This design was run with modified .lib files in place of the original ASAP7 PDK's. Gate delays, capacitances and power were changed (see the excerpt below), so these are not the results of the original ASAP7. The PDK's .lef, .gds and wire RC files are unchanged.

File: src/rtl/muldiv_pkg.sv
// Shared definitions for the multiply/divide unit: divider state encoding and default width.
package muldiv_pkg;

    localparam int unsigned DIV_WIDTH = 32;

    localparam logic [1:0] DIV_IDLE = 2'd0;
    localparam logic [1:0] DIV_RUN  = 2'd1;
    localparam logic [1:0] DIV_DONE = 2'd2;

endpackage

File: src/rtl/radix4_digit_select.sv
// Radix-4 restoring digit selection: picks the largest multiple of the divisor
// not exceeding the partial remainder and returns the digit and the new remainder.
module radix4_digit_select
    import muldiv_pkg::*;
#(
    parameter int unsigned WIDTH = DIV_WIDTH
) (
    input  logic [WIDTH+1:0] p,
    input  logic [WIDTH+1:0] d1,
    input  logic [WIDTH+1:0] d2,
    input  logic [WIDTH+1:0] d3,
    output logic [1:0]       digit,
    output logic [WIDTH-1:0] rem_next
);

    localparam int unsigned PW = WIDTH + 2;

    logic [PW-1:0] sub;

    always_comb begin
        digit = 2'd0;
        sub   = '0;
        if (p >= d3) begin
            digit = 2'd3;
            sub   = d3;
        end else if (p >= d2) begin
            digit = 2'd2;
            sub   = d2;
        end else if (p >= d1) begin
            digit = 2'd1;
            sub   = d1;
        end
        // Result is below the divisor, so the top two bits are always zero.
        rem_next = WIDTH'(p - sub);
    end

endmodule

File: src/rtl/radix4_divider.sv
// Unsigned iterative radix-4 restoring divider; retires two quotient bits per cycle.
// Responder on the mul/div unit's divide handshake.
module radix4_divider
    import muldiv_pkg::*;
#(
    parameter int unsigned WIDTH = DIV_WIDTH
) (
    input  logic             clk,
    input  logic             rst,
    input  logic [WIDTH-1:0] dividend,
    input  logic [WIDTH-1:0] divisor,
    input  logic             input_valid,
    output logic [WIDTH-1:0] quotient,
    output logic [WIDTH-1:0] remainder,
    output logic             output_valid,
    output logic             busy
);

    localparam int unsigned ITER  = WIDTH / 2;
    localparam int unsigned CNT_W = (ITER > 1) ? $clog2(ITER) : 1;
    localparam int unsigned PW    = WIDTH + 2;

    logic [1:0]       state, state_next;
    logic [CNT_W-1:0] cnt;
    logic [WIDTH-1:0] rem, quo;
    logic [PW-1:0]    d1, d2, d3;
    logic [PW-1:0]    div_ext;
    logic [PW-1:0]    p;
    logic [1:0]       digit;
    logic [WIDTH-1:0] rem_next;
    logic             load, step;

    assign div_ext = {2'b00, divisor};
    assign p       = {rem, quo[WIDTH-1:WIDTH-2]};

    radix4_digit_select #(.WIDTH(WIDTH)) u_digit_select (
        .p        (p),
        .d1       (d1),
        .d2       (d2),
        .d3       (d3),
        .digit    (digit),
        .rem_next (rem_next)
    );

    always_ff @(posedge clk) begin
        if (rst) state <= DIV_IDLE;
        else     state <= state_next;
    end

    always_comb begin
        state_next = state;
        case (state)
            DIV_IDLE: if (input_valid) state_next = DIV_RUN;
            DIV_RUN:  if (cnt == '0)   state_next = DIV_DONE;
            DIV_DONE: state_next = DIV_IDLE;
            default:  state_next = DIV_IDLE;
        endcase
    end

    always_comb begin
        load         = 1'b0;
        step         = 1'b0;
        output_valid = 1'b0;
        busy         = 1'b0;
        case (state)
            DIV_IDLE: load = input_valid;
            DIV_RUN: begin
                step = 1'b1;
                busy = 1'b1;
            end
            DIV_DONE: begin
                output_valid = 1'b1;
                busy         = 1'b1;
            end
            default: ;
        endcase
    end

    // Operand latch and one radix-4 iteration per RUN cycle.
    always_ff @(posedge clk) begin
        if (rst) begin
            rem <= '0;
            quo <= '0;
            d1  <= '0;
            d2  <= '0;
            d3  <= '0;
            cnt <= '0;
        end else if (load) begin
            rem <= '0;
            quo <= dividend;
            d1  <= div_ext;
            d2  <= div_ext << 1;
            d3  <= div_ext + (div_ext << 1);
            cnt <= CNT_W'(ITER - 1);
        end else if (step) begin
            rem <= rem_next;
            quo <= {quo[WIDTH-3:0], digit};
            if (cnt != '0) cnt <= cnt - 1'b1;
        end
    end

    assign quotient  = quo;
    assign remainder = rem;

endmodule
File: config.mk
export PLATFORM = asap7
export DESIGN_NAME = radix4_divider
export DESIGN_NICKNAME = d
export VERILOG_FILES = /design/src/rtl/muldiv_pkg.sv /design/src/rtl/radix4_digit_select.sv /design/src/rtl/radix4_divider.sv
export SDC_FILE = /design/constraint.sdc
export NUM_CORES = 1
export LEC_CHECK = 0
export ABC_AREA = 1
export BC_NLDM_LIB_FILES = /design/modified/asap7sc7p5t_AO_RVT_FF_nldm_211120.lib /design/modified/asap7sc7p5t_INVBUF_RVT_FF_nldm_220122.lib /design/modified/asap7sc7p5t_OA_RVT_FF_nldm_211120.lib /design/modified/asap7sc7p5t_SIMPLE_RVT_FF_nldm_211120.lib /design/modified/asap7sc7p5t_SEQ_RVT_FF_nldm_220123.lib
export BUFFER_PORTS_ARGS = -buffer_cell BUFx3_ASAP7_75t_R
export CORE_AREA = 1 1 26.2 26.4
export CORNER = BC
export CTS_CLUSTER_SIZE = 8
export DETAILED_ROUTE_END_ITERATION = 6
export DIE_AREA = 0 0 27.2 27.4
export PLACE_DENSITY = 0.62
export SLEW_MARGIN = 20
export SYNTH_ARGS = -nofsm -noshare
export SYNTH_HDL_FRONTEND = slang
export SYNTH_SLANG_ARGS = --single-unit
File: constraint.sdc
# times in ps, capacitances in fF
create_clock -name clk -period 230 [get_ports clk]
set_clock_uncertainty 10 [all_clocks]
set_input_delay 23 -clock clk [delete_from_list [all_inputs] [get_ports clk]]
set_output_delay 23 -clock clk [all_outputs]
set_load 10 [all_outputs]
File: asap7_excerpts/config.mk
# Some lines of asap7/config.mk
# A value set with ?= is a default, which the design's own settings replace.
export DONT_USE_CELLS          = *x1p*_ASAP7* *xp*_ASAP7*
export DONT_USE_CELLS          += SDF* ICG*
export IO_PLACER_H             ?= M4
export IO_PLACER_V             ?= M5
export PLACE_DENSITY ?= 0.60
export MIN_ROUTING_LAYER       ?= M2
export MIN_CLK_ROUTING_LAYER   ?= M4
export MAX_ROUTING_LAYER       ?= M7
File: asap7_excerpts/tech.lef
# Some lines of asap7/lef/asap7_tech_1x_201209.lef
LAYER M2
  TYPE ROUTING ;
  DIRECTION HORIZONTAL ;
  WIDTH 0.018 ;
  PITCH 0.045 0.036 ;
END M2
LAYER M3
  TYPE ROUTING ;
  DIRECTION VERTICAL ;
  PITCH 0.036 ;
  WIDTH 0.018 ;
END M3
LAYER M4
  TYPE ROUTING ;
  DIRECTION HORIZONTAL ;
  PITCH 0.048 ;
  WIDTH 0.024 ;
END M4
LAYER M5
  TYPE ROUTING ;
  DIRECTION VERTICAL ;
  PITCH 0.048 ;
  WIDTH 0.024 ;
END M5
LAYER M6
  TYPE ROUTING ;
  DIRECTION HORIZONTAL ;
  PITCH 0.064 ;
  WIDTH 0.032 ;
END M6
LAYER M7
  TYPE ROUTING ;
  DIRECTION VERTICAL ;
  PITCH 0.064 ;
  WIDTH 0.032 ;
  TYPE ROUTING ;
  DIRECTION VERTICAL ;
END M7
# Some lines of asap7/lef/asap7sc7p5t_28_R_1x_220121a.lef
SITE asap7sc7p5t
  CLASS CORE ;
  SIZE 0.054 BY 0.270 ;
END asap7sc7p5t
File: asap7_excerpts/setRC.tcl
# Some lines of asap7/setRC.tcl
# Resistance in kohm and capacitance in fF, per um of wire. Final timing uses extracted values instead.
set_layer_rc -layer M2 -resistance 4.62311E-02 -capacitance 1.84542E-01
set_layer_rc -layer M3 -resistance 3.63251E-02 -capacitance 1.53955E-01
set_layer_rc -layer M4 -resistance 2.03083E-02 -capacitance 1.89434E-01
set_layer_rc -layer M5 -resistance 1.93005E-02 -capacitance 1.71593E-01
set_layer_rc -layer M6 -resistance 1.18619E-02 -capacitance 1.76146E-01
set_layer_rc -layer M7 -resistance 1.25311E-02 -capacitance 1.47030E-01
set_wire_rc -signal -resistance 3.23151E-02 -capacitance 1.73323E-01
set_wire_rc -clock -resistance 5.13971E-02 -capacitance 1.44549E-01
File: asap7_excerpts/modified/cells.lib
/* Modified .lib (not the original ASAP7 values) */
/* Excerpt of the modified library that the flow read. Cells: for some kinds of gate, the type with
   the most instances after synthesis of run 1. It also covers part of the worst setup path after
   layout of run 1. Some of that path's arcs have their delay table, with only the index points near
   the path's slews and loads. Of an arc's conditions, only those that set its delay on the path are
   kept. The other tables are samples, cut to their first index points. Units and nominal
   conditions, the same in each file, are given once. Everything else is left out. */
/* /design/modified/asap7sc7p5t_AO_RVT_FF_nldm_211120.lib (modified) */
library (asap7sc7p5t_AO_RVT_FF_nldm_211120) {
  delay_model : table_lookup;
  capacitive_load_unit (1,ff);
  leakage_power_unit : "1pW";
  time_unit : "1ps";
  voltage_unit : "1V";
  nom_voltage : 0.77;
  lu_table_template (delay_template_7x7_x1) {
    variable_1 : input_net_transition;
    variable_2 : total_output_net_capacitance;
  }
  cell (AOI21x1_ASAP7_75t_R) {
    area : 0.11664;
    leakage_power () {
      value : 94.5273;
    }
    pin (Y) {
      direction : output;
      function : "(!A1 * !B) + (!A2 * !B)";
      timing () {
        related_pin : "A2";
        timing_sense : negative_unate;
        timing_type : combinational;
        cell_rise (delay_template_7x7_x1) {
          index_1 ("5, 10, 20");
          index_2 ("0.72, 1.44, 2.88");
          values ( \
            "4.84861, 6.04028, 8.40902", \
            "5.61629, 6.82419, 9.19091", \
            "6.77408, 8.16966, 10.7283" \
          );
        }
      }
    }
    pin (A1) {
      direction : input;
      capacitance : 1.14061;
    }
    pin (A2) {
      direction : input;
      capacitance : 1.00259;
    }
    pin (B) {
      direction : input;
      capacitance : 1.14229;
    }
  }
}
/* /design/modified/asap7sc7p5t_INVBUF_RVT_FF_nldm_220122.lib (modified) */
library (asap7sc7p5t_INVBUF_RVT_FF_nldm_211120) {
  lu_table_template (delay_template_7x7_x1) {
    variable_1 : input_net_transition;
    variable_2 : total_output_net_capacitance;
  }
  cell (BUFx10_ASAP7_75t_R) {
    area : 0.20412;
    pin (Y) {
      direction : output;
      function : "A";
      timing () {
        related_pin : "A";
        timing_sense : positive_unate;
        timing_type : combinational;
        cell_fall (delay_template_7x7_x1) {
          index_1 ("10, 20, 40");
          index_2 ("5.76, 11.52, 23.04");
          values ( \
            "14.839, 16.6768, 19.7217", \
            "17.7562, 19.5746, 22.5926", \
            "22.5721, 24.4638, 27.5621" \
          );
        }
      }
    }
    pin (A) {
      direction : input;
      capacitance : 1.78944;
    }
  }
  cell (BUFx2_ASAP7_75t_R) {
    area : 0.0729;
    leakage_power () {
      value : 70.4527;
    }
    pin (Y) {
      direction : output;
      function : "A";
    }
    pin (A) {
      direction : input;
      capacitance : 0.773236;
    }
  }
  cell (INVx1_ASAP7_75t_R) {
    area : 0.04374;
    leakage_power () {
      value : 41.7487;
    }
    pin (Y) {
      direction : output;
      function : "!A";
      timing () {
        related_pin : "A";
        timing_sense : negative_unate;
        timing_type : combinational;
        cell_fall (delay_template_7x7_x1) {
          index_1 ("10, 20");
          index_2 ("1.44, 2.88");
          values ( \
            "3.96835, 5.68485", \
            "5.0801, 7.17945" \
          );
        }
      }
    }
    pin (A) {
      direction : input;
      capacitance : 0.711065;
    }
  }
}
/* /design/modified/asap7sc7p5t_OA_RVT_FF_nldm_211120.lib (modified) */
library (asap7sc7p5t_OA_RVT_FF_nldm_211120) {
  lu_table_template (delay_template_7x7_x1) {
    variable_1 : input_net_transition;
    variable_2 : total_output_net_capacitance;
  }
  power_lut_template (power_template_7x7_x1) {
    variable_1 : input_transition_time;
    variable_2 : total_output_net_capacitance;
  }
  cell (OAI21x1_ASAP7_75t_R) {
    area : 0.11664;
    leakage_power () {
      value : 96.1533;
    }
    pin (Y) {
      direction : output;
      function : "(!A1 * !A2) + (!B)";
      timing () {
        related_pin : "B";
        timing_sense : negative_unate;
        timing_type : combinational;
        when : "(!A1 * A2)";
        cell_fall (delay_template_7x7_x1) {
          index_1 ("5, 10, 20");
          index_2 ("0.72, 1.44, 2.88, 5.76");
          values ( \
            "3.33582, 4.13292, 5.66342, 8.6932", \
            "4.04774, 4.87097, 6.3948, 9.44523", \
            "5.02837, 6.10423, 7.92137, 11.0173" \
          );
        }
      }
      internal_power () {
        related_pin : "B";
        when : "(!A1 * A2)";
        rise_power (power_template_7x7_x1) {
          index_1 ("5, 10, 20");
          index_2 ("0.72, 1.44");
          values ( \
            "0.407981, 0.41587", \
            "0.39853, 0.40329", \
            "0.398643, 0.402255" \
          );
        }
      }
    }
    pin (A1) {
      direction : input;
      capacitance : 1.46227;
    }
    pin (A2) {
      direction : input;
      capacitance : 1.27313;
    }
    pin (B) {
      direction : input;
      capacitance : 1.62709;
    }
  }
}
/* /design/modified/asap7sc7p5t_SIMPLE_RVT_FF_nldm_211120.lib (modified) */
library (asap7sc7p5t_SIMPLE_RVT_FF_nldm_250407) {
  lu_table_template (delay_template_7x7) {
    variable_1 : input_net_transition;
    variable_2 : total_output_net_capacitance;
  }
  power_lut_template (power_template_7x7) {
    variable_1 : input_transition_time;
    variable_2 : total_output_net_capacitance;
  }
  cell (AND2x2_ASAP7_75t_R) {
    area : 0.08748;
    cell_leakage_power : 138.912;
    leakage_power () {
      value : 138.912;
    }
    pin (Y) {
      direction : output;
      function : "(A * B)";
      timing () {
        related_pin : "A";
        timing_sense : positive_unate;
        timing_type : combinational;
        cell_rise (delay_template_7x7) {
          index_1 ("5, 10, 20");
          index_2 ("1.44, 2.88, 5.76");
          values ( \
            "12.021, 14.0794, 17.6301", \
            "12.8234, 14.8798, 18.4258", \
            "14.2554, 16.3227, 19.8792" \
          );
        }
      }
    }
    pin (A) {
      direction : input;
      capacitance : 0.63339;
    }
    pin (B) {
      direction : input;
      capacitance : 0.646252;
    }
  }
  cell (MAJx2_ASAP7_75t_R) {
    area : 0.13122;
    cell_leakage_power : 202.546;
    leakage_power () {
      value : 202.546;
    }
    pin (Y) {
      direction : output;
      function : "(A * B) + (A * C) + (B * C)";
      timing () {
        related_pin : "A";
        timing_sense : positive_unate;
        timing_type : combinational;
        cell_rise (delay_template_7x7) {
          index_1 ("5, 10");
          index_2 ("1.44, 2.88, 5.76");
          values ( \
            "8.87527, 10.2484, 12.5974", \
            "9.64664, 11.0176, 13.3609" \
          );
        }
      }
    }
    pin (A) {
      direction : input;
      capacitance : 0.660089;
    }
    pin (B) {
      direction : input;
      capacitance : 1.2507;
    }
    pin (C) {
      direction : input;
      capacitance : 1.07706;
    }
  }
  cell (NAND2x1_ASAP7_75t_R) {
    area : 0.08748;
    cell_leakage_power : 77.4042;
    leakage_power () {
      value : 77.4042;
    }
    pin (Y) {
      direction : output;
      function : "(!A) + (!B)";
      timing () {
        related_pin : "B";
        timing_sense : negative_unate;
        timing_type : combinational;
        cell_rise (delay_template_7x7) {
          index_1 ("5, 10");
          index_2 ("2.88, 5.76, 11.52");
          values ( \
            "6.998, 11.3787, 20.0298", \
            "7.91741, 12.3288, 21.0076" \
          );
        }
      }
      internal_power () {
        related_pin : "B";
        rise_power (power_template_7x7) {
          index_1 ("5, 10");
          index_2 ("0.72, 1.44, 2.88");
          values ( \
            "0.217553, 0.237856, 0.256433", \
            "0.198421, 0.216036, 0.236525" \
          );
        }
      }
    }
    pin (A) {
      direction : input;
      capacitance : 1.3703;
    }
    pin (B) {
      direction : input;
      capacitance : 1.3723;
    }
  }
  cell (NOR2x1_ASAP7_75t_R) {
    area : 0.08748;
    cell_leakage_power : 58.2586;
    leakage_power () {
      value : 58.2586;
    }
    pin (Y) {
      direction : output;
      function : "(!A * !B)";
    }
    pin (A) {
      direction : input;
      capacitance : 1.23107;
    }
    pin (B) {
      direction : input;
      capacitance : 1.24773;
    }
  }
  cell (NOR2x2_ASAP7_75t_R) {
    area : 0.1458;
    pin (Y) {
      direction : output;
      function : "(!A * !B)";
      timing () {
        related_pin : "A";
        timing_sense : negative_unate;
        timing_type : combinational;
        cell_rise (delay_template_7x7) {
          index_1 ("5, 10, 20");
          index_2 ("1.44, 2.88, 5.76, 11.52");
          values ( \
            "5.25887, 6.74358, 9.64263, 15.3772", \
            "6.18425, 7.72064, 10.6373, 16.3901", \
            "7.37919, 9.21698, 12.4539, 18.2609" \
          );
        }
      }
    }
    pin (A) {
      direction : input;
      capacitance : 2.38239;
    }
    pin (B) {
      direction : input;
      capacitance : 2.51604;
    }
  }
  cell (OR2x2_ASAP7_75t_R) {
    area : 0.08748;
    cell_leakage_power : 101.459;
    leakage_power () {
      value : 101.459;
    }
    pin (Y) {
      direction : output;
      function : "(A) + (B)";
      timing () {
        related_pin : "A";
        timing_sense : positive_unate;
        timing_type : combinational;
        cell_rise (delay_template_7x7) {
          index_1 ("5, 10, 20");
          index_2 ("1.44, 2.88");
          values ( \
            "11.9983, 13.9768", \
            "13.3093, 15.2826", \
            "15.7802, 17.7534" \
          );
        }
      }
    }
    pin (A) {
      direction : input;
      capacitance : 0.539672;
    }
    pin (B) {
      direction : input;
      capacitance : 0.537719;
    }
  }
  cell (XOR2x1_ASAP7_75t_R) {
    area : 0.17496;
    pin (Y) {
      direction : output;
      function : "(A * !B) + (!A * B)";
      timing () {
        related_pin : "B";
        timing_sense : positive_unate;
        timing_type : combinational;
        when : "!A";
        cell_rise (delay_template_7x7) {
          index_1 ("20, 40");
          index_2 ("0.72, 1.44");
          values ( \
            "13.1952, 14.7765", \
            "15.4992, 17.0681" \
          );
        }
      }
    }
    pin (A) {
      direction : input;
      capacitance : 1.70045;
    }
    pin (B) {
      direction : input;
      capacitance : 1.69692;
    }
  }
  cell (XOR2x2_ASAP7_75t_R) {
    area : 0.16038;
    cell_leakage_power : 212.922;
    leakage_power () {
      value : 212.922;
    }
    pin (Y) {
      direction : output;
      function : "(A * !B) + (!A * B)";
    }
    pin (A) {
      direction : input;
      capacitance : 0.995826;
    }
    pin (B) {
      direction : input;
      capacitance : 1.08174;
    }
  }
}
/* /design/modified/asap7sc7p5t_SEQ_RVT_FF_nldm_220123.lib (modified) */
library (asap7sc7p5t_SEQ_RVT_FF_nldm_220123) {
  lu_table_template (delay_template_7x7) {
    variable_1 : input_net_transition;
    variable_2 : total_output_net_capacitance;
  }
  power_lut_template (passive_power_template_7x1) {
    variable_1 : input_transition_time;
  }
  cell (DFFHQNx1_ASAP7_75t_R) {
    area : 0.2916;
    leakage_power () {
      value : 123.572;
    }
    pin (QN) {
      direction : output;
      function : "IQN";
      timing () {
        related_pin : "CLK";
        timing_sense : non_unate;
        timing_type : rising_edge;
        cell_rise (delay_template_7x7) {
          index_1 ("10, 20");
          index_2 ("1.44, 2.88, 5.76");
          values ( \
            "32.054, 36.5799, 44.1637", \
            "34.2167, 38.7367, 46.3047" \
          );
        }
      }
    }
    pin (CLK) {
      direction : input;
      capacitance : 0.668173;
      internal_power () {
        when : "(!D * !QN)";
        fall_power (passive_power_template_7x1) {
          index_1 ("5, 10");
          values ( \
            "0.642345, 0.63716" \
          );
        }
      }
    }
    pin (D) {
      direction : input;
      capacitance : 0.795328;
    }
    ff (IQN,IQNN) {
      clocked_on : "CLK";
      next_state : "!D";
    }
  }
}
# results with the modified .lib
; ---- Use of the excerpt's cells after synthesis of run 1
[synth_cell_usage]
columns = cell, count, total_area_um2
row1 = INVx1, 409, 17.890
row2 = NAND2x1, 247, 21.608
row3 = OAI21x1, 198, 23.095
row4 = AOI21x1, 142, 16.563
row5 = DFFHQNx1, 135, 39.366
row6 = NOR2x1, 122, 10.673
row7 = XOR2x2, 44, 7.057
row8 = BUFx2, 42, 3.062
row9 = MAJx2, 25, 3.280
row10 = AND2x2, 25, 2.187
row11 = NOR2x2, 24, 3.499
row12 = XOR2x1, 9, 1.575
row13 = OR2x2, 3, 0.262
row14 = types not in the excerpt (28), 586, 69.255
row15 = all cells, 2011, 219.371

; ---- Slew, load and delay along the final worst setup path of run 1
; Extracted parasitics: loads include the wires, and delays are computed at the effective capacitance, not at the whole load.
[layout_path_start]
path_type = register to register
launch_clock_arrival_ps = 59.3
[layout_arcs]
columns = cell, pins, edge_in_out, input_wire_delay_ps, input_slew_ps, load_fF, cell_delay_ps
row1 = DFFHQNx1, CLK to QN, rise to rise, 0.0, 11.0, 1.94, 33.8
row2 = BUFx6f, A to Y, rise to rise, 0.2, 17.1, 15.37, 14.2
row3 = XOR2x1, B to Y, rise to rise, 6.6, 26.9, 1.44, 15.5
row4 = AOI21x1, B to Y, rise to fall, 0.2, 14.0, 2.26, 6.7
row5 = NAND2x1, A to Y, fall to rise, 0.5, 10.0, 2.49, 8.0
row6 = NOR2x2, A to Y, rise to fall, 0.2, 11.6, 4.36, 9.4
row7 = AOI21x1, A1 to Y, fall to rise, 0.6, 13.3, 2.93, 9.3
row8 = OAI21x1, B to Y, rise to fall, 0.5, 14.5, 2.43, 6.5
row9 = NOR2x2, A to Y, fall to rise, 0.2, 8.7, 3.37, 7.8
row10 = OAI21x1, B to Y, rise to fall, 0.4, 11.4, 5.02, 8.7
row11 = BUFx10, A to Y, fall to fall, 0.4, 14.5, 9.12, 16.9
row12 = BUFx12f, A to Y, fall to fall, 0.8, 9.5, 12.76, 11.1
row13 = OAI21x1, A1 to Y, fall to rise, 7.6, 25.2, 2.81, 9.8
row14 = NAND3x1, A to Y, rise to fall, 0.4, 13.2, 3.66, 7.6
row15 = NAND2x2, A to Y, fall to rise, 0.3, 12.6, 7.70, 10.1
row16 = NOR2x2, B to Y, rise to fall, 1.6, 17.7, 6.66, 12.2
row17 = NAND2x2, A to Y, fall to rise, 0.5, 17.4, 3.65, 8.4
row18 = INVx1, A to Y, rise to fall, 0.3, 10.2, 1.55, 4.1
row19 = NAND2x1, B to Y, fall to rise, 0.1, 5.2, 3.13, 7.2
row20 = NOR2x1, A to Y, rise to fall, 0.4, 14.2, 1.97, 9.8
row21 = AOI21x1, A2 to Y, fall to rise, 0.1, 11.8, 1.47, 7.1
row22 = AOI21x1, A2 to Y, rise to fall, 0.2, 9.3, 1.12, 4.9
row23 = AOI21x1, A2 to Y, fall to rise, 0.1, 8.1, 1.39, 6.4
[layout_path_end]
arrival_time_ps = 317.1
t_required_ps = 269.7
slack_ps = -47.4

# results with the modified .lib
==> results.md, run 1 <==
* Pre-CTS setup slack at -43.95 ps
* Reg2Reg Depth at 22
* Synth top area share at 0.1794
* Peak supply drop at 13.82 mV
* Post-Place Cells at ~2600
* Asr flop ratio synth at 0
* CTS tree: done
* Failing checks: negative setup slack
* Hold Path Origin: divisor[15]
* Max clock buf depth at 2
* Critical Path AT at approximately 320 ps
* Avg Inst Size Synth at between 0.1 and 0.15 um2
* H-tree Lvls at 4
* Pwr Density at 31330 nW/um2
* Largest net degree at the start of global routing at 52
* Worst-path fanout max at 10
* Drt first pass iters at 4
* Final period util at 1.206
* Starting Density at 0.3472
* Count leader, synth: INVx1
* Layout cell share with drive strength beyond 1 at 0.4624
* Dpl hpwl at about 4.7 mm
* Top Ports at about 130
* Core area at 631.9 um2
* Routed Wire Length at 6.168 mm
* Vias in the first global route at 18293
* Drt wl/cell at approximately 2.1 um
* DRC violation total after the first TritonRoute iteration at between 200 and 250
* Diodes inserted at 0
* Setup CP Type: register to register
* Fin cells at slightly below 3000
* Critical Path Start Type: register
* Mapped cell area at around 220 um2
* Worst Tran Pin Value at 108.8 ps
* Status: finished, violations left
* Clock period minus worst slack at 277.4 ps
* RSZ-0062 raised after global routing: true
* Hold crit path type: input port to register
* Synthesis-to-finish area growth at 33.49%
* Setup crit end kind: register
* Worst-skew pair later-pin latency at between 60 and 70 ps
* Number of port buffers at ~130
* Rel. slew slack at 0.6599
* Synth warn at 1
* Grt total ovfl at 0
* Final Wtd Congestion at 0.6021
* Post-route ant nets at 0
* DR WL M3 at 3.290 mm
* Routed vias/inst at ~6.6
* Sequential-to-total area share from yosys stat at 0.1794
* Cells after Synth at 2011
* Chip Height at roughly 27 um
* Clk sinks at 135
* Post-synth top area cell: DFFHQNx1
* Root buf cell: BUFx8
* Reg2reg start: remainder[25]
* Row count at between 90 and 100
* Final net count at around 2800
* Leak at ~210 nW
* Post-route M2 wirelength at approximately 2.2 mm
* Filler cells at 3057
* Total die area at approximately 750 um2
* Tot GR Track Use at 0.09903
* Hold Path Cell Cnt at 5
* Req. time, crit path at 270 ps
* Main area contributors after synthesis: DFFHQNx1 (18%), OAI21x1 (11%), NAND2x1 (9.8%), INVx1 (8.2%), AOI21x1 (7.6%)
* Residual DRC at 0
* Syn nets at 2079
* Post-synth top flop: DFFHQNx1
* Final hold vios at 0
* Final-report setup violation count at 32
* Final setup margin at -47.42 ps
* Most common library cells after synthesis: INVx1 (409), NAND2x1 (247), OAI21x1 (198), OA21x2 (145), AOI21x1 (142)
* Total CTS buffers at 17
* Vias at 19353
* Final Util at 0.4635
* MaxCap Viol Count at 0
* Hold path endpoint: d1[15]
* Reg2reg setup slack at -47 ps
* Count of final max-slew check failures at 0
* F_max at around 3600 MHz
* Die Wd at 27.20 um
* FF-to-FF End: remainder[30]
* First-pass GRT wire length at between 9 and 10 mm
* Worst-path clk slew at about 11 ps
* WL M4 at 517 um
* Netlist cell types at between 40 and 50
* FF+latch count, synth at roughly 140
## critical path, stage by stage, from the launching register on
cell	delay, ps
DFFHQNx1	34
BUFx6f	14
XOR2x1	16
AOI21x1	7
NAND2x1	8
NOR2x2	9
AOI21x1	9
OAI21x1	6
NOR2x2	8
OAI21x1	9
BUFx10	17
BUFx12f	11
OAI21x1	10
NAND3x1	8
NAND2x2	10
NOR2x2	12
NAND2x2	8
INVx1	4
NAND2x1	7
NOR2x1	10
AOI21x1	7
AOI21x1	5
AOI21x1	6
## cell usage in the layout, fill, tap and decap left out, drive strengths merged, types with 35 or more instances in the layout
cell type and instances:
AO21 87, NAND3 36, NOR2 146, XNOR2 39
INV 471, NAND2 284, BUF 783, OAI21 198
AO22 35, AOI21 142, DFFHQN 135, XOR2 53
OA21 145
## logic make-up (layout without fill, tap and decap cells)
group,count (synthesis),in the layout,share of synthesized area
fa+ha+maj,26,26,0.01588
xor+xnor,92,92,0.06892
flops,135,135,0.1794
buf+inv,559,1258,0.1430
simple gates,498,498,0.2271
compound gates,701,701,0.3657
## cell type report
class / instances / area (um2) / share of cell area
Clock inverter: 15 / 2.493 / 0.008514
Clock buffer: 17 / 5.307 / 0.01812
Inverter: 460 / 21.65 / 0.07394
Sequential cell: 135 / 39.54 / 0.1350
Tap cell: 233 / 6.794 / 0.02320
Multi-Input combinational cell: 1317 / 149.6 / 0.5110
Timing Repair Buffer: 766 / 67.40 / 0.2302
## stage by stage
stage	power, mW	hold WS [ps]	instance area (um2)	TNS (ps)
3_3_place_gp	7.307	24.02	260.1	-975.5
2_1_floorplan	6.042	11.54	220.3	-271.9
6_report	9.174	3.074	292.8	-1206
3_5_place_dp	7.340	24.10	260.1	-1060
4_1_cts	8.926	0.06256	288.9	-914.4
5_1_grt	9.451	2.285	292.8	-1388
## metal layers
layer	up-vias	global-route usage
M5	2	0.02004
M1	7718	-
M3	923	0.2198
M4	113	0.02115
M2	10597	0.2145
M7	-	0
M6	0	0
## timing repair
item                                    4_1_cts  5_1_grt
setup buffers                                 3       23
cloned                                        1        3
endpoints found under the setup margin       30       31
hold buffers                                271        0
hold endpoints to repair                     99        0
pin swaps                                     5       38
resized for setup                            22       31
## power breakdown
group / leakage [nW] / total, mW / internal, mW / switching [mW]
logic: 185 / 6.80 / 2.67 / 4.13
clock network: 6.19 / 1.34 / 0.700 / 0.637
registers: 18.3 / 1.03 / 0.924 / 0.108
total: 209 / 9.17 / 4.30 / 4.88
## state kept, by name, indices dropped and copies added, names as in the netlist
name       count
remainder     32
cnt            4
state          2
quotient      32
d3            34
d1            31
## worst max path at each step
stage | start | to | cells after the start
finish | remainder[25] | remainder[30] | 22
floorplan | remainder[23] | remainder[26] | 24
global placement | remainder[15] | remainder[30] | 22
CTS | remainder[25] | remainder[28] | 24
detailed placement | remainder[15] | remainder[30] | 22
global route | remainder[22] | remainder[29] | 26
Note: power is estimated with default switching activity, not from simulation.
==> run 2: changes to the inputs <==
--- a/config.mk
+++ b/config.mk
@@ -8,12 +8,12 @@
 export ABC_AREA = 1
 export BC_NLDM_LIB_FILES = /design/modified/asap7sc7p5t_AO_RVT_FF_nldm_211120.lib /design/modified/asap7sc7p5t_INVBUF_RVT_FF_nldm_220122.lib /design/modified/asap7sc7p5t_OA_RVT_FF_nldm_211120.lib /design/modified/asap7sc7p5t_SIMPLE_RVT_FF_nldm_211120.lib /design/modified/asap7sc7p5t_SEQ_RVT_FF_nldm_220123.lib
 export BUFFER_PORTS_ARGS = -buffer_cell BUFx3_ASAP7_75t_R
-export CORE_AREA = 1 1 26.2 26.4
+export CORE_AREA = 2 2 23.1 23.3
 export CORNER = BC
 export CTS_CLUSTER_SIZE = 8
 export DETAILED_ROUTE_END_ITERATION = 6
-export DIE_AREA = 0 0 27.2 27.4
-export PLACE_DENSITY = 0.62
+export DIE_AREA = 0 0 25.1 25.3
+export PLACE_DENSITY = 0.79
 export SLEW_MARGIN = 20
 export SYNTH_ARGS = -nofsm -noshare
 export SYNTH_HDL_FRONTEND = slang
# results with the modified .lib
==> run 2 against run 1 <==
Clock power fell by 26%; global-route usage rose by 2.2 points; non-clock buffer count grew 10; largest power group unchanged; the run still ends with negative setup slack unresolved; sequential cell count unchanged; cell area decreased by 1.9%; setup slack gained 5.4 ps; cell count down 2.3%; first-iteration DRC count rose by 46%.
==> results.md, run 2 (synthesized netlist as in run 1, its figures left out) <==
* Root buf cell: BUFx4
* Final hold vios at 0
* Clk sinks at between 100 and 150
* Cell mode on critical path: OAI21x1
* Max reg flops at 34
* Multi-input gate area at around 150 um2
* Req. time, crit path at around 270 ps
* Final Util at 0.6492
* Leak at a little over 200 nW
* Slowest stage cell, crit path: DFFHQNx1
* Drt first pass iters at 5
* Crit-path cells: BUFx6f > INVx5 > NAND2x2 > AOI22x1 > NAND2x1 > NOR2x2 > AOI21x1 > OAI21x1 > NOR2x2 > OAI21x1 > BUFx6f > OAI21x1 > NAND3x1 > NAND2x2 > NOR2x1 > NAND2x1 > BUFx3 > AOI21x1 > OAI21x1 > BUFx6f > OAI21x1 > OAI21x1 > OAI21x1 > INVx1
* Tot GR Track Use at 0.1213
* Final period util at 1.183
* Power Total at approximately 8.7 mW
* Synthesis-to-finish area growth at 30.92%
* Hold crit path type: input port to register
* Worst-path clk slew at around 14 ps
* Routed Wire Length at between 6 and 7 mm
* FF/Latch Area at 39.56 um2
* Final net count at between 2000 and 3000
* DRC violation total after the first TritonRoute iteration at ~360
* Most frequent cells in the layout: BUFx3 (434), INVx1 (402), BUFx2 (288)
* Worst-skew pair later-pin latency at between 60 and 70 ps
* Final Wtd Congestion at roughly 0.63
* Rel. slew slack at 0.6544
* WL M4 at 889 um
* DR WL M3 at 3.413 mm
* Max clock buf depth at 2
* Final-report setup violation count at 30
* Number of port buffers at between 100 and 150
* Post-route ant nets at 0
* Dpl hpwl at 4.684 mm
* F_max at ~3700 MHz
* Setup crit end kind: register
* Clock period minus worst slack at between 200 and 300 ps
* MaxCap Viol Count at 0
* Largest net degree at the start of global routing at 52
* First-pass GRT wire length at around 10 mm
* Largest reg by FF count: d3
* Commonest non-fill, non-tap cell in the layout: BUFx3
* Residual DRC at 0
* Layout cell share with drive strength beyond 1 at 0.4621
* H-tree Lvls at 4
* Drt wl/cell at 2.264 um
* Starting Density at 0.4959
* Final setup margin at -42.01 ps
* Grt total ovfl at 0
* Routed vias/inst at approximately 7
* Setup CP Type: register to register
* Filler cells at 1900
* Count of final max-slew check failures at 0
* Peak supply drop at roughly 12 mV
* Reg2Reg Depth at 24
* Hold Path Cell Cnt at 6
* Vias at around 20000
* Worst-path fanout max at 9
* Highest cell delay on the worst timing path at around 37 ps
* Chip Height at approximately 25 um
* Total die area at approximately 640 um2
* Die Wd at roughly 25 um
* CTS tree: done
* Vias in the first global route at 19326
* Pwr Density at 30290 nW/um2
* Worst Tran Pin Value at between 100 and 150 ps
* Critical Path AT at about 320 ps
* Status: finished, violations left
* Diodes inserted at 0
* Row count at 78
* Core area at between 400 and 500 um2
* RSZ-0062 raised after global routing: true
* Post-route M2 wirelength at between 1.5 and 2 mm
* Failing checks: negative setup slack
* Top Ports at 133
* Total CTS buffers at 17
* Critical Path Start Type: register
[run 2: changes by cell type in the layout (fill, tap and decap cells not counted), sizes merged]
cell     previous run  this run
INV               471       474
CKINVDC             4         1
BUF               783       793
[run 2: critical path: cells and delay by family (launching register included)]
kind	cells	cell delay, ps
AOI/OAI and AO/OA	10	75
buffers and inverters	6	62
DFF	1	37
and+or+nand+nor	8	61
[run 2: repair_timing]
item / in CTS / in global routing
setup buffers: 6 / 10
pin swaps: 8 / 21
gates cloned: 3 / 0
gates resized for setup: 19 / 8
hold buffers: 288 / 1
endpoints found under the setup margin: 31 / 32
endpoints found under the hold margin: 102 / 1
[run 2: per-stage QoR]
step	hold slack (ps)	cell area (um2)	setup TNS [ps]	setup WS, ps	instances
3_3_place_gp	22.88	258.2	-871.4	-34.73	2537
6_report	4.264	287.2	-1081	-42.01	2876
3_5_place_dp	23.26	258.2	-1010	-39.72	2537
5_1_grt	2.149	287.2	-1308	-49.80	2876
2_1_floorplan	11.54	220.3	-271.9	-16.43	2011
4_1_cts	0.06128	285.8	-934.5	-35.81	2866
[run 2: area by class of cell]
| type | instances | area share |
|---|---|---|
| Clock buffer | 17 | 0.01173 |
| Sequential cell | 135 | 0.1377 |
| Clock inverter | 15 | 0.005990 |
| Inverter | 460 | 0.07513 |
| Multi-Input combinational cell | 1317 | 0.5202 |
| Timing Repair Buffer | 776 | 0.2334 |
| Tap cell | 156 | 0.01584 |
[run 2: final timing paths]
check | endpoint | slack [ps] | startpoint
max | remainder[29] | -42 | remainder[26]
max reg2reg | remainder[29] | -42 | remainder[26]
min | d1[4] | 4 | divisor[4]
min reg2reg | state[1] | 24 | cnt[3]
[run 2: where the power goes]
part           switching [mW]  internal [mW]  total [mW]
Clock                   0.542          0.443       0.985
Sequential              0.114          0.923        1.04
Combinational            4.12           2.56        6.68
Total                    4.77           3.93        8.70
[run 2: metal layers]
metal  up-vias  part of all wire  track usage
M1        7739                 -            -
M2       10778              0.30       0.2459
M4         192              0.14      0.03658
M6           0                 0            0
M5           2             0.034      0.03179
M7           -                 0            0
M3        1419              0.52       0.2698
